--- config.mk ---
export PLATFORM = ihp-sg13g2
export DESIGN_NAME = timer_dev
export DESIGN_NICKNAME = d
export VERILOG_FILES = /design/src/rtl/timer_defs.sv /design/src/rtl/timer_dev.sv
export SDC_FILE = /design/constraint.sdc
export NUM_CORES = 1
export LEC_CHECK = 0
export BUFFER_PORTS_ARGS = -buffer_cell sg13g2_buf_2
export CAP_MARGIN = 20
export CORE_ASPECT_RATIO = 1.4
export CORE_MARGIN = 22
export CORE_UTILIZATION = 50
export CTS_CLUSTER_DIAMETER = 150
export CTS_CLUSTER_SIZE = 7
export DETAILED_ROUTE_END_ITERATION = 16
export MAX_ROUTING_LAYER = Metal4
export PLACE_DENSITY_LB_ADDON = 0.05
export SYNTH_ARGS = -nofsm -noshare
export SYNTH_HDL_FRONTEND = slang
export SYNTH_SLANG_ARGS = --single-unit
export TNS_END_PERCENT = 20
--- constraint.sdc ---
create_clock -name clk -period 2.1 [get_ports clk]
set_input_delay 0.21 -clock clk [delete_from_list [all_inputs] [get_ports clk]]
set_output_delay 0.21 -clock clk [all_outputs]
set_load 0.02 [all_outputs]
--- src/rtl/timer_defs.sv ---
// Shared definitions for the memory-mapped down-counting timer: register map,
// CTRL bit positions and controller state encoding.
package timer_defs;

  localparam logic [1:0] TIMER_CTRL   = 2'd0;
  localparam logic [1:0] TIMER_PRESET = 2'd1;
  localparam logic [1:0] TIMER_COUNT  = 2'd2;

  localparam int unsigned CTRL_EN       = 0;
  localparam int unsigned CTRL_MODE_LSB = 1;
  localparam int unsigned CTRL_IM       = 3;

  localparam logic [1:0] MODE_ONESHOT = 2'b00;
  localparam logic [1:0] MODE_AUTO    = 2'b01;

  typedef enum logic [1:0] {
    S_IDLE,
    S_LOAD,
    S_CNT,
    S_INT
  } state_e;

endpackage

--- src/rtl/timer_dev.sv ---
// Programmable 32-bit down-counting timer with one-shot and auto-reload modes;
// irq feeds one CP0 HWInt bit.
module timer_dev
  import timer_defs::*;
(
  input  logic        clk,
  input  logic        rst,
  input  logic [1:0]  addr,
  input  logic        we,
  input  logic [31:0] din,
  output logic [31:0] dout,
  output logic        irq
);

  logic [3:0]  ctrl_q, ctrl_d;
  logic [31:0] preset_q, preset_d;
  logic [31:0] count_q, count_d;
  logic        flag_q, flag_d;
  state_e      state_q, state_d;

  logic ctrl_wr, preset_wr;

  assign ctrl_wr   = we && (addr == TIMER_CTRL);
  assign preset_wr = we && (addr == TIMER_PRESET);

  always_ff @(posedge clk or posedge rst) begin
    if (rst) begin
      ctrl_q   <= '0;
      preset_q <= '0;
      count_q  <= '0;
      flag_q   <= 1'b0;
      state_q  <= S_IDLE;
    end else begin
      ctrl_q   <= ctrl_d;
      preset_q <= preset_d;
      count_q  <= count_d;
      flag_q   <= flag_d;
      state_q  <= state_d;
    end
  end

  always_comb begin
    ctrl_d   = ctrl_q;
    preset_d = preset_q;
    count_d  = count_q;
    flag_d   = flag_q;
    state_d  = state_q;

    // A CTRL/PRESET store acknowledges the interrupt; a terminal count below overrides it.
    if (ctrl_wr || preset_wr) flag_d = 1'b0;
    if (preset_wr) preset_d = din;

    case (state_q)
      S_IDLE: begin
        if (ctrl_q[CTRL_EN]) state_d = S_LOAD;
      end
      S_LOAD: begin
        count_d = preset_q;
        state_d = S_CNT;
      end
      S_CNT: begin
        if (!ctrl_q[CTRL_EN]) begin
          state_d = S_IDLE;
        end else if (count_q > 32'd1) begin
          count_d = count_q - 32'd1;
        end else begin
          // Treats PRESET = 0 like 1 and never wraps below zero.
          count_d = '0;
          flag_d  = 1'b1;
          state_d = S_INT;
        end
      end
      S_INT: begin
        if (ctrl_q[CTRL_MODE_LSB +: 2] == MODE_AUTO) begin
          flag_d  = 1'b0;
          state_d = S_LOAD;
        end else begin
          ctrl_d[CTRL_EN] = 1'b0;
          state_d         = S_IDLE;
        end
      end
      default: state_d = S_IDLE;
    endcase

    // Placed last so a software CTRL store beats the one-shot EN clear.
    if (ctrl_wr) ctrl_d = din[3:0];
  end

  always_comb begin
    dout = '0;
    case (addr)
      TIMER_CTRL:   dout = {28'd0, ctrl_q};
      TIMER_PRESET: dout = preset_q;
      TIMER_COUNT:  dout = count_q;
      default:      dout = '0;
    endcase
  end

  assign irq = ctrl_q[CTRL_IM] & flag_q;

endmodule

# Word-level counts from Yosys, hierarchy flattened
# Index checks and enable logic that the tools add are counted.
dict set report totals {
  register_bits 71
  inputBits 37
  out_inout_bits 33
  word_cells 46
}
dict set report classes {
  n_addsub 1
  n_lt_le_gt_ge 1
  n_eq_ne 10
  n_mux 17
  n_bitwise 1
  n_reduce_logical 10
}
# op n
set op_table {}
lappend op_table {{case mux 32 bit (3 select lines)} 1}
lappend op_table {{two-way mux 32 bit} 2}
lappend op_table {{case mux 32 bit (2 select lines)} 1}
lappend op_table {{> comparator 32 x 1 -> 1 bit, second input constant} 1}
lappend op_table {{subtractor 32 x 1 -> 32 bit, second input constant} 1}
lappend op_table {{two-way mux 1 bit} 8}
lappend op_table {{case mux 2 bit (4 select lines)} 1}
lappend op_table {{equality test 2 x 1 -> 1 bit, second input constant} 3}
lappend op_table {{equality test 2 bit, second input constant} 3}
lappend op_table {{two-way mux 2 bit} 3}
lappend op_table {{!= test 2 bit, second input constant} 3}
lappend op_table {{AND reduction 2 bit} 3}
lappend op_table {{zero test 2 bit} 2}
lappend op_table {{nonzero test 2 bit} 2}
lappend op_table {{!= test 3 bit, second input constant} 1}
lappend op_table {{logical AND 1 bit} 2}
lappend op_table {{case mux 1 bit (2 select lines)} 1}
lappend op_table {{bitwise AND 1 bit} 1}
lappend op_table {{logical OR 1 bit} 1}

# Longest topological paths before layout
# Gate-level depths: netlist (run 1).
dict set report depth {
  word_depth 7
  mapped_depth 11
  depth_no_buf 6
}

# Worst setup path before layout (run 1)
# OpenSTA, ideal clock, no wires.
dict set report synth_path {
  path_type {reg-to-reg}
  start {register count_q[9]}
  end {register count_q[6]}
  setup_ns 0.132
  arrival_time_ns 1.211
  t_required_ns 1.968
  path_slack_ns 0.757
  path_stages_with_launch 11
  path_buffers 4
  synth_period_minus_slack_ns 1.343
  path_cell_list {dfrbpq_1 nor4_1 nand3_1 buf_1 nor4_2 buf_2 nor2_2 buf_4 buf_8 nand3_1 nand4_1}
}
dict set report synth_between {
  elab_chain_cells 4
}
# item line
set synth_rtl {}
lappend synth_rtl {{start: declaration} timer_dev.sv:17} ;# logic [31:0] count_q, count_d;
lappend synth_rtl {{start signal: assignment} timer_dev.sv:36} ;# count_q <= count_d;
lappend synth_rtl {{> comparator 32 x 1 -> 1 bit} timer_dev.sv:64} ;# end else if (count_q > 32'd1) begin
lappend synth_rtl {{two-way mux 32 bit} timer_dev.sv:64}
lappend synth_rtl {{two-way mux 32 bit} timer_dev.sv:62} ;# if (!ctrl_q[CTRL_EN]) begin
lappend synth_rtl {{case mux 32 bit (2 select lines)} timer_dev.sv:53} ;# case (state_q)
# No other way between the ends. The select of a mux whose other input is x is not followed.
# A chain may end at the register's enable or synchronous reset.

# Final worst setup path (run 1)
dict set report layout_path {
  start {register count_q[9]}
  end {register count_q[30]}
}
dict set report layout_between {
  elab_chain_cells 4
  elab_cells_between_ends 5
  cone_classes {1 x add/sub; 1 x order compare; 3 x mux}
}
# item line
set layout_rtl {}
lappend layout_rtl {{subtractor 32 x 1 -> 32 bit / > comparator 32 x 1 -> 1 bit (equally long branches)} {timer_dev.sv:65, timer_dev.sv:64}}
lappend layout_rtl {{two-way mux 32 bit *} timer_dev.sv:64}
lappend layout_rtl {{two-way mux 32 bit *} timer_dev.sv:62}
lappend layout_rtl {{case mux 32 bit (2 select lines) *} timer_dev.sv:53}
# Every way passes the cells marked *; elsewhere a longest branch is shown, timed or not. The select of a mux whose other input is x is not followed.

==> results of run 1 <==
==> cells in the mapped netlist (all sizes together) <==
cell / number
nand2b: 8
and2: 3
nor2: 16
nand3b: 2
nor3: 23
a221oi: 1
a22oi: 50
dfrbpq: 71
nand4: 10
or2: 1
mux2: 37
nor2b: 14
or4: 4
nand3: 23
inv: 40
o21ai: 41
or3: 3
nor4: 10
nand2: 26
buf: 35
a21oi: 14
==> layout by cell type (no fill, tap or decap), types with 14 or more instances in the layout <==
cell | synthesis | layout
sg13g2_buf_16 | 0 | 16
sg13g2_nor2_1 | 14 | 14
sg13g2_buf_1 | 23 | 50
sg13g2_inv_1 | 40 | 49
sg13g2_a21oi_1 | 14 | 14
sg13g2_a22oi_1 | 50 | 50
sg13g2_dfrbpq_1 | 71 | 71
sg13g2_nor2b_1 | 14 | 14
sg13g2_o21ai_1 | 41 | 41
sg13g2_buf_2 | 6 | 71
sg13g2_nor3_1 | 22 | 22
sg13g2_nand3_1 | 23 | 23
sg13g2_nand2_1 | 26 | 26
sg13g2_mux2_1 | 37 | 37
==> area by class of cell <==
| cell class | count | share of cell area [%] |
|---|---|---|
| Inverter | 40 | 2.53 |
| Multi-Input combinational cell | 286 | 35.8 |
| Timing Repair Buffer | 122 | 11.9 |
| Clock buffer | 17 | 8.72 |
| Clock inverter | 9 | 0.570 |
| Sequential cell | 71 | 40.5 |
==> flip-flops by register name, indices dropped and copies added (netlist names) <==
| name | count |
|---|---|
| flag_q | 1 |
| state_q | 2 |
| count_q | 32 |
| preset_q | 32 |
| ctrl_q | 4 |
==> worst max-delay path: stages, from the launching register on <==
cell	delay, ns
sg13g2_dfrbpq_1	0.21
sg13g2_nor4_1	0.23
sg13g2_nand3_1	0.20
sg13g2_nor4_2	0.30
sg13g2_buf_1	0.22
sg13g2_nor2_2	0.10
sg13g2_buf_1	0.16
sg13g2_nand3_1	0.08
sg13g2_nand4_1	0.12
==> report_power, final <==
| group | switching, mW | total [mW] | internal, mW |
|---|---|---|---|
| combinational | 0.723 | 1.23 | 0.509 |
| clock | 0.468 | 1.62 | 1.15 |
| sequential | 0.313 | 2.74 | 2.43 |
| total | 1.50 | 5.59 | 4.09 |
==> how the worst min path moves through the flow <==
stage                                     endpoint  cells after the start
after floorplan                   flag_q$_DFF_PP0_                      2
after global placement     count_q[23]$_DFFE_PP0P_                      2
after detailed placement   count_q[23]$_DFFE_PP0P_                      2
after CTS                    ctrl_q[0]$_DFFE_PP0P_                      3
after global routing      preset_q[19]$_DFFE_PP0P_                      2
final                        ctrl_q[0]$_DFFE_PP0P_                      3
==> logic make-up after synthesis <==
logic type / synth area share (%)
and+or+nand+nor: 19.0
AOI/OAI and AO/OA: 14.9
buffers and inverters: 7.67
DFF: 49.0
muxes: 9.46
==> metal layers <==
layer	vias to the layer above	track usage [%]
Metal1	1822	-
Metal2	1623	23.2
Metal3	80	11.9
Metal4	0	0
Metal5	-	-
==> run summary, run 1 <==
run status = finished, violations left
violated checks = max-fanout violations
number of diodes = 0
final total negative setup slack = 0 ns
top post-synthesis cells by area = sg13g2_dfrbpq_1 49%, sg13g2_mux2_1 9.5%, sg13g2_a22oi_1 7.6%, sg13g2_o21ai_1 5.2%, sg13g2_inv_1 3.1%
Worst Skew = 0.00671 ns
Overall Global Routing Usage = 11.7%
layout-stage area growth over the synthesis result = 21.0%
instance count of the mapped netlist = 432
worst supply voltage drop on vdd = 7040 µV
Die X = 145 µm
last element of the critical path = count_q[30]$_DFFE_PP0P_
Worst Hold Class = input port to register
final wirelength = 15.8 mm
setup-violating endpoint count in the final report = 0
Slew headroom = 86.2%
number of maximum-capacitance constraint violations = 0
fraction of the cycle the final worst path needs = 84.4%
max layer used = Metal4
violation count after the first detailed-route iteration = 213
total power draw = 5.59 mW
capture point of the worst reg-to-reg path = count_q[30]$_DFFE_PP0P_
routed length on Metal3 = 6.53 mm
DRC violation count after routing = 0
net count of the mapped netlist = 469
Post-DP HPWL = 12.1 mm
number of hold-repair buffers added at the cts stage = 0
Power per Cell Area = 651 mW/mm²
Cells after DPL = 519
wire length of the first global-routing pass = 24.9 mm
worst slack at placement = 0.349 ns
Final Hold Fails = 0
Yosys warning total = 1
via count = 3525
Mean Syn Cell Area = 16.4 µm²
total die area = 0.0268 mm²
startpoint of the worst hold path = din[0]
final net count = 575
number of synthesized register bits = 71
filler cell count = 764
die height = 185 µm
Pins Over Slew Limit = 0
maximum number of pins on one net before global-route repair = 17
ANT nets after route = 0
Setup crit end kind = register
antenna violations before repair = 0
minimum clock period after layout = 1.77 ns
Design Area, Final = 0.00859 mm²
number of iterations in the first detailed-routing pass = 4
FF/Latch Area = 0.00348 mm²
clock transition at the registers of the reported paths = 0.03 ns
FF-to-FF Start = count_q[9]$_DFFE_PP0P_
worst-skew pair later-pin latency = 0.29 ns
slack of the worst reg-to-reg path = 0.33 ns
placer's final routability congestion estimate = 0.630
worst path setup slack after routing = 0.327 ns
biggest fanout along the worst timing path = 8
final standard cell utilization of the core = 61.2%
CTS sink count = 71
cell chosen for the clock root = sg13g2_buf_8
CP arrival = 1.92 ns
max-fanout violation count = 1
number of CTS-inserted buffers = 17
DR WL/cell = 28.9 µm
Resized cells post-CTS = 0
launching element type of the critical path = register
multi-input combinational cell area = 0.00307 mm²
Crit Path Category = register to register
launching instance or port of the critical path = count_q[9]$_DFFE_PP0P_
Cell Rows = 37
# IOs = 70
number of global-route vias before repair = 3683
routed wl Metal4 = 594 µm
R2R cell count = 8
count of non-filler cells in the finished layout = 545
Post-CTS Setup Inserts = 0
vias per inst = 6.47
deepest clock path buffer count = 2
number of buffers inserted by port buffering = 69
GRT overflow = 0
fraction of layout cells with a size suffix above 1 = 17.4%
Post-Syn Area = 0.00710 mm²
Least-Margin Pin Slew = 0.346 ns
initial core utilization = 50.6%
tapcell count = 0
unrepaired setup endpoints after global routing = false
maximum achievable frequency = 564 MHz
Core ar. = 0.0140 mm²
data required time at the worst endpoint = 2.25 ns
distinct cell type count of the synthesized netlist = 27
CTS tree = done
H-tree levels = 4
Metal2 routed wirelength after detailed routing = 8.63 mm
smallest hold slack = 0.0863 ns
Leak = 390 nW
Yosys top cell area share = 49.0%
cell type with the highest aggregate area in the netlist = sg13g2_dfrbpq_1
instance area after placement = 0.00779 mm²
proportion of synthesized chip area in sequential cells = 49.0%
No activity file was read; power rests on OpenSTA's default activity.
==> run 2, diff against run 1 <==
==> constraint.sdc (replaced) <==
create_clock -name clk -period 1.5 [get_ports clk]
set_input_delay 0.15 -clock clk [delete_from_list [all_inputs] [get_ports clk]]
set_output_delay 0.15 -clock clk [all_outputs]
set_load 0.02 [all_outputs]
==> run summary, run 2 (synthesis gave the netlist of run 1 again) <==
CP arrival = 1.59 ns
Setup crit end kind = register
run status = finished, violations left
via count = 3623
clock network power share = 28.1%
final net count = 611
number of buffers inserted by port buffering = 69
cell chosen for the clock root = sg13g2_buf_8
net load switching power = 2.22 mW
power share of the combinational group = 25.2%
Pins Over Slew Limit = 0
violation count after the first detailed-route iteration = 277
worst slack at placement = 0.0116 ns
R2R cell count = 9
cell-by-cell listing of the critical path = or3_1, or4_1, nor4_2, buf_2, nor2_2, buf_1, buf_8, a221oi_1, a21oi_1
commonest cells after routing, fill and taps aside = 84 x sg13g2_buf_2, 71 x sg13g2_buf_1, 68 x sg13g2_dfrbpq_1
final total negative setup slack = 0 ns
Crit Path Category = register to register
Power per Cell Area = 901 mW/mm²
launching element type of the critical path = register
Metal2 routed wirelength after detailed routing = 9.14 mm
DRC violation count after routing = 0
# IOs = 70
Worst Hold Class = input port to register
number of diodes = 0
worst supply voltage drop on vdd = 8290 µV
number of CTS-inserted buffers = 17
fraction of the cycle the final worst path needs = 95.0%
max-fanout violation count = 1
Metal4 GRT Util = 0.265%
Leak = 371 nW
Core ar. = 0.0140 mm²
slack of the worst reg-to-reg path = 0.08 ns
antenna violations before repair = 0
capture point of the worst reg-to-reg path = count_q[0]$_DFFE_PP0P_
placer's final routability congestion estimate = 0.626
number of maximum-capacitance constraint violations = 0
Least-Margin Pin Slew = 0.323 ns
total die area = 0.0268 mm²
fraction of power consumed by sequential logic = 46.7%
H-tree levels = 4
maximum achievable frequency = 702 MHz
switching power share of the total = 27.4%
Overall Global Routing Usage = 12.0%
final standard cell utilization of the core = 64.1%
ANT nets after route = 0
slowest stage cell, crit path = sg13g2_or4_1
routing layer with the top usage in global route = Metal2
Worst Skew = 0.00750 ns
cell depth of the worst setup path = 9
most common cell after layout, fill and taps aside = sg13g2_buf_2
die height = 185 µm
total power draw = 8.10 mW
Cell Rows = 37
deepest clock path buffer count = 2
launching instance or port of the critical path = count_q[23]$_DFFE_PP0P_
CTS tree = done
kind of cell adding the most delay to the critical path = simple AND/OR/NAND/NOR gates
leading registers by flop count = count_q (32), preset_q (32), ctrl_q (4)
Internal Pwr Total = 5.88 mW
maximum number of pins on one net before global-route repair = 17
routed wl Metal4 = 331 µm
Critical path buffers and inverters = 3
violated checks = max-fanout violations
data required time at the worst endpoint = 1.67 ns
Slew headroom = 87.1%
Metal2 usage in global routing = 22.8%
count of non-filler cells in the finished layout = 581
layout-stage area growth over the synthesis result = 26.6%
DR WL/cell = 28.2 µm
routed length on Metal3 = 6.90 mm
FF-to-FF Start = count_q[23]$_DFFE_PP0P_
vias per inst = 6.24
Final Hold Fails = 0
minimum clock period after layout = 1.42 ns
initial core utilization = 50.6%
number of iterations in the first detailed-routing pass = 4
last element of the critical path = count_q[0]$_DFFE_PP0P_
biggest fanout along the worst timing path = 7
wire length of the first global-routing pass = 25.7 mm
worst-skew pair later-pin latency = 0.30 ns
tapcell count = 0
fraction of layout cells with a size suffix above 1 = 21.0%
number of global-route vias before repair = 3787
Die X = 145 µm
Metal3 usage in global routing = 12.7%
filler cell count = 748
CTS sink count = 71
startpoint of the worst hold path = din[0]
final wirelength = 16.4 mm
Post-DP HPWL = 12.6 mm
slowest stage delay, CP = 0.26 ns
GRT overflow = 0
worst path setup slack after routing = 0.0756 ns
setup-violating endpoint count in the final report = 0
clock transition at the registers of the reported paths = 0.03 ns
Cells after DPL = 544
[run 2: cell types whose count changed in the layout (fill, tap and decap cells not counted), sizes merged]
cell  delta
buf     +36
[run 2: worst min-delay path by stage]
stage,to,slack [ns],cells after the start
2_1_floorplan,ctrl_q[0]$_DFFE_PP0P_,0.25,2
3_3_place_gp,count_q[23]$_DFFE_PP0P_,0.29,2
3_5_place_dp,count_q[23]$_DFFE_PP0P_,0.31,2
4_1_cts,ctrl_q[0]$_DFFE_PP0P_,0.007,3
5_1_grt,ctrl_q[0]$_DFFE_PP0P_,0.02,3
6_report,ctrl_q[0]$_DFFE_PP0P_,0.02,3
[run 2: repair_timing]
action | 4_1_cts | 5_1_grt
hold buffers | 0 | 0
gates resized for setup | 0 | 15
setup buffers | 0 | 11
setup endpoints to repair | 1 | 30
hold endpoints to repair | 0 | 0
pin swaps | 1 | 10
[run 2: cell type report]
cell class | count | area [µm²] | share of cell area [%]
flip-flops and latches | 71 | 3480 | 38.8
multi-input cells | 286 | 3150 | 35.0
repair buffers | 158 | 1340 | 14.9
clock buffers | 17 | 749 | 8.34
inverters | 40 | 220 | 2.44
clock inverters | 9 | 49.0 | 0.545
[run 2: layer usage]
layer | up-vias | part of all wire (%)
Metal1 | 1891 | -
Metal2 | 1660 | 56
Metal3 | 72 | 42
Metal4 | 0 | 2.0
Metal5 | - | 0
[run 2: power by group through the flow]
stage | sequential, mW | combinational [mW] | clock, mW
after global routing | 3.85 | 2.26 | 2.38
after floorplan | 3.66 | 1.35 | 0
after detailed placement | 3.77 | 1.95 | 0
final | 3.78 | 2.04 | 2.27
after CTS | 3.75 | 1.96 | 2.30
after global placement | 3.76 | 1.92 | 0
[run 2: tightest hold or removal path: stages]
cell	delay [ns]
sg13g2_buf_2	0.06
sg13g2_nand2_1	0.03
sg13g2_o21ai_1	0.04
[run 2: per-stage QoR]
stage	hold WS [ns]	instance area, µm²
finish	0.0238	8990
CTS	0.00703	8810
floorplan	0.246	7100
detailed placement	0.307	8010
global route	0.0188	8990
global placement	0.291	8010
==> run 3, diff against run 2 <==
--- a/config.mk
+++ b/config.mk
@@ -6,8 +6,7 @@
 export NUM_CORES = 1
 export LEC_CHECK = 0
 export BUFFER_PORTS_ARGS = -buffer_cell sg13g2_buf_2
-export CAP_MARGIN = 20
-export CORE_ASPECT_RATIO = 1.4
+export CAP_MARGIN = 10
 export CORE_MARGIN = 22
 export CORE_UTILIZATION = 50
 export CTS_CLUSTER_DIAMETER = 150
==> run summary, run 3 (synthesis gave the netlist of run 1 again) <==
number of buffers inserted by port buffering = 69
DR WL/cell = 26.4 µm
final net count = 626
placer's final routability congestion estimate = 0.613
launching element type of the critical path = register
Pins Over Slew Limit = 0
leading registers by flop count = count_q (32), preset_q (32), ctrl_q (4)
commonest cells after routing, fill and taps aside = 81 x sg13g2_buf_2, 67 x sg13g2_buf_1, 66 x sg13g2_dfrbpq_1
Cells after DPL = 542
Overall Global Routing Usage = 11.3%
Worst Hold Class = input port to register
Final Hold Fails = 0
CTS tree = done
CP arrival = 1.63 ns
number of iterations in the first detailed-routing pass = 4
Crit Path Category = register to register
CTS sink count = 71
Setup crit end kind = register
run status = finished, violations left
routing layer with the top usage in global route = Metal2
number of global-route vias before repair = 3830
setup-violating endpoint count in the final report = 0
worst-skew pair later-pin latency = 0.33 ns
worst path setup slack after routing = 0.0805 ns
cell-by-cell listing of the critical path = or3_1, or4_1, nor4_2, buf_2, buf_8, nor3_2, o21ai_1, o21ai_1
slowest stage delay, CP = 0.25 ns
max-fanout violation count = 1
GRT overflow = 0
Slew headroom = 89.4%
tapcell count = 0
cell chosen for the clock root = sg13g2_buf_4
# IOs = 70
wire length of the first global-routing pass = 24.7 mm
die height = 163 µm
deepest clock path buffer count = 2
Least-Margin Pin Slew = 0.266 ns
launching instance or port of the critical path = count_q[23]$_DFFE_PP0P_
Metal4 GRT Util = 0%
Critical path buffers and inverters = 2
vias per inst = 6.19
violation count after the first detailed-route iteration = 208
Metal3 usage in global routing = 12.9%
number of diodes = 0
Cell Rows = 31
Metal2 usage in global routing = 20.4%
Power per Cell Area = 803 mW/mm²
smallest hold slack = 0.0143 ns
count of non-filler cells in the finished layout = 596
via count = 3691
slowest stage cell, crit path = sg13g2_nor4_2
filler cell count = 764
DRC violation count after routing = 0
antenna violations before repair = 0
instance area after placement = 0.00801 mm²
initial core utilization = 50.9%
data required time at the worst endpoint = 1.71 ns
biggest fanout along the worst timing path = 7
most common cell after layout, fill and taps aside = sg13g2_buf_2
maximum number of pins on one net before global-route repair = 17
layout-stage area growth over the synthesis result = 25.2%
CP most frequent cell = sg13g2_o21ai_1
FF-to-FF Start = count_q[23]$_DFFE_PP0P_
violated checks = max-fanout violations
fraction of layout cells with a size suffix above 1 = 20.3%
maximum achievable frequency = 704 MHz
minimum clock period after layout = 1.42 ns
number of maximum-capacitance constraint violations = 0
Core ar. = 0.0139 mm²
kind of cell adding the most delay to the critical path = simple AND/OR/NAND/NOR gates
Post-DP HPWL = 12.2 mm
Die X = 163 µm
Worst Skew = 0.00349 ns
total die area = 0.0266 mm²
Design Area, Final = 0.00888 mm²
worst supply voltage drop on vdd = 9390 µV
worst slack at placement = 0.0639 ns
startpoint of the worst hold path = din[28]
slack of the worst reg-to-reg path = 0.08 ns
number of CTS-inserted buffers = 17
ANT nets after route = 0
Leak = 364 nW
final wirelength = 15.7 mm
H-tree levels = 4
fraction of the cycle the final worst path needs = 94.6%
clock transition at the registers of the reported paths = 0.03 ns
run 3: changes by cell type in the layout (fill, tap and decap cells not counted), sizes merged:
cell	change
dlygate4sd3	+18
buf	-3
run 3: final timing paths:
kind                       depth (start not counted)                  endpoint
max                                                8   count_q[11]$_DFFE_PP0P_
min                                                2  preset_q[28]$_DFFE_PP0P_
max reg2reg                                        8   count_q[11]$_DFFE_PP0P_
min reg2reg                                        2          flag_q$_DFF_PP0_
max in group asynchronous                          4    count_q[5]$_DFFE_PP0P_
min in group asynchronous                          2  preset_q[11]$_DFFE_PP0P_
run 3: layout make-up:
class | count | area [µm²] | area share (%)
repair buffers | 173 | 1630 | 18.3
clock inverters | 9 | 49.0 | 0.551
multi-input cells | 286 | 3110 | 35.0
clock buffers | 17 | 392 | 4.41
flip-flops and latches | 71 | 3490 | 39.3
inverters | 40 | 220 | 2.47
run 3: where the power goes:
group	switching, mW	total (mW)	internal, mW
Combinational	1.12	1.98	0.867
Clock	0.535	1.36	0.820
Sequential	0.388	3.79	3.41
Total	2.04	7.13	5.09
run 3: repair_timing:
action,4_1_cts,5_1_grt
hold buffers,9,9
setup buffers,0,10
gates resized for setup,0,13
hold endpoints to repair,9,9
setup endpoints to repair,0,26
run 3: through the flow:
| stage | utilization, % | setup TNS (ns) | total power [mW] |
|---|---|---|---|
| 6_report | 63.7 | 0 | 7.13 |
| 5_1_grt | 63.7 | -0.0261 | 7.49 |
| 4_1_cts | 61.6 | 0 | 7.06 |
| 3_5_place_dp | 57.4 | 0 | 5.67 |
| 3_3_place_gp | 57.4 | 0 | 5.64 |
| 2_1_floorplan | - | 0 | 5.01 |
run 3: metal layers:
layer   routed length, µm  vias up
Metal3               7020       66
Metal2               8270     1701
Metal4                446        0
Metal5                  0        -
Metal1                  -     1924
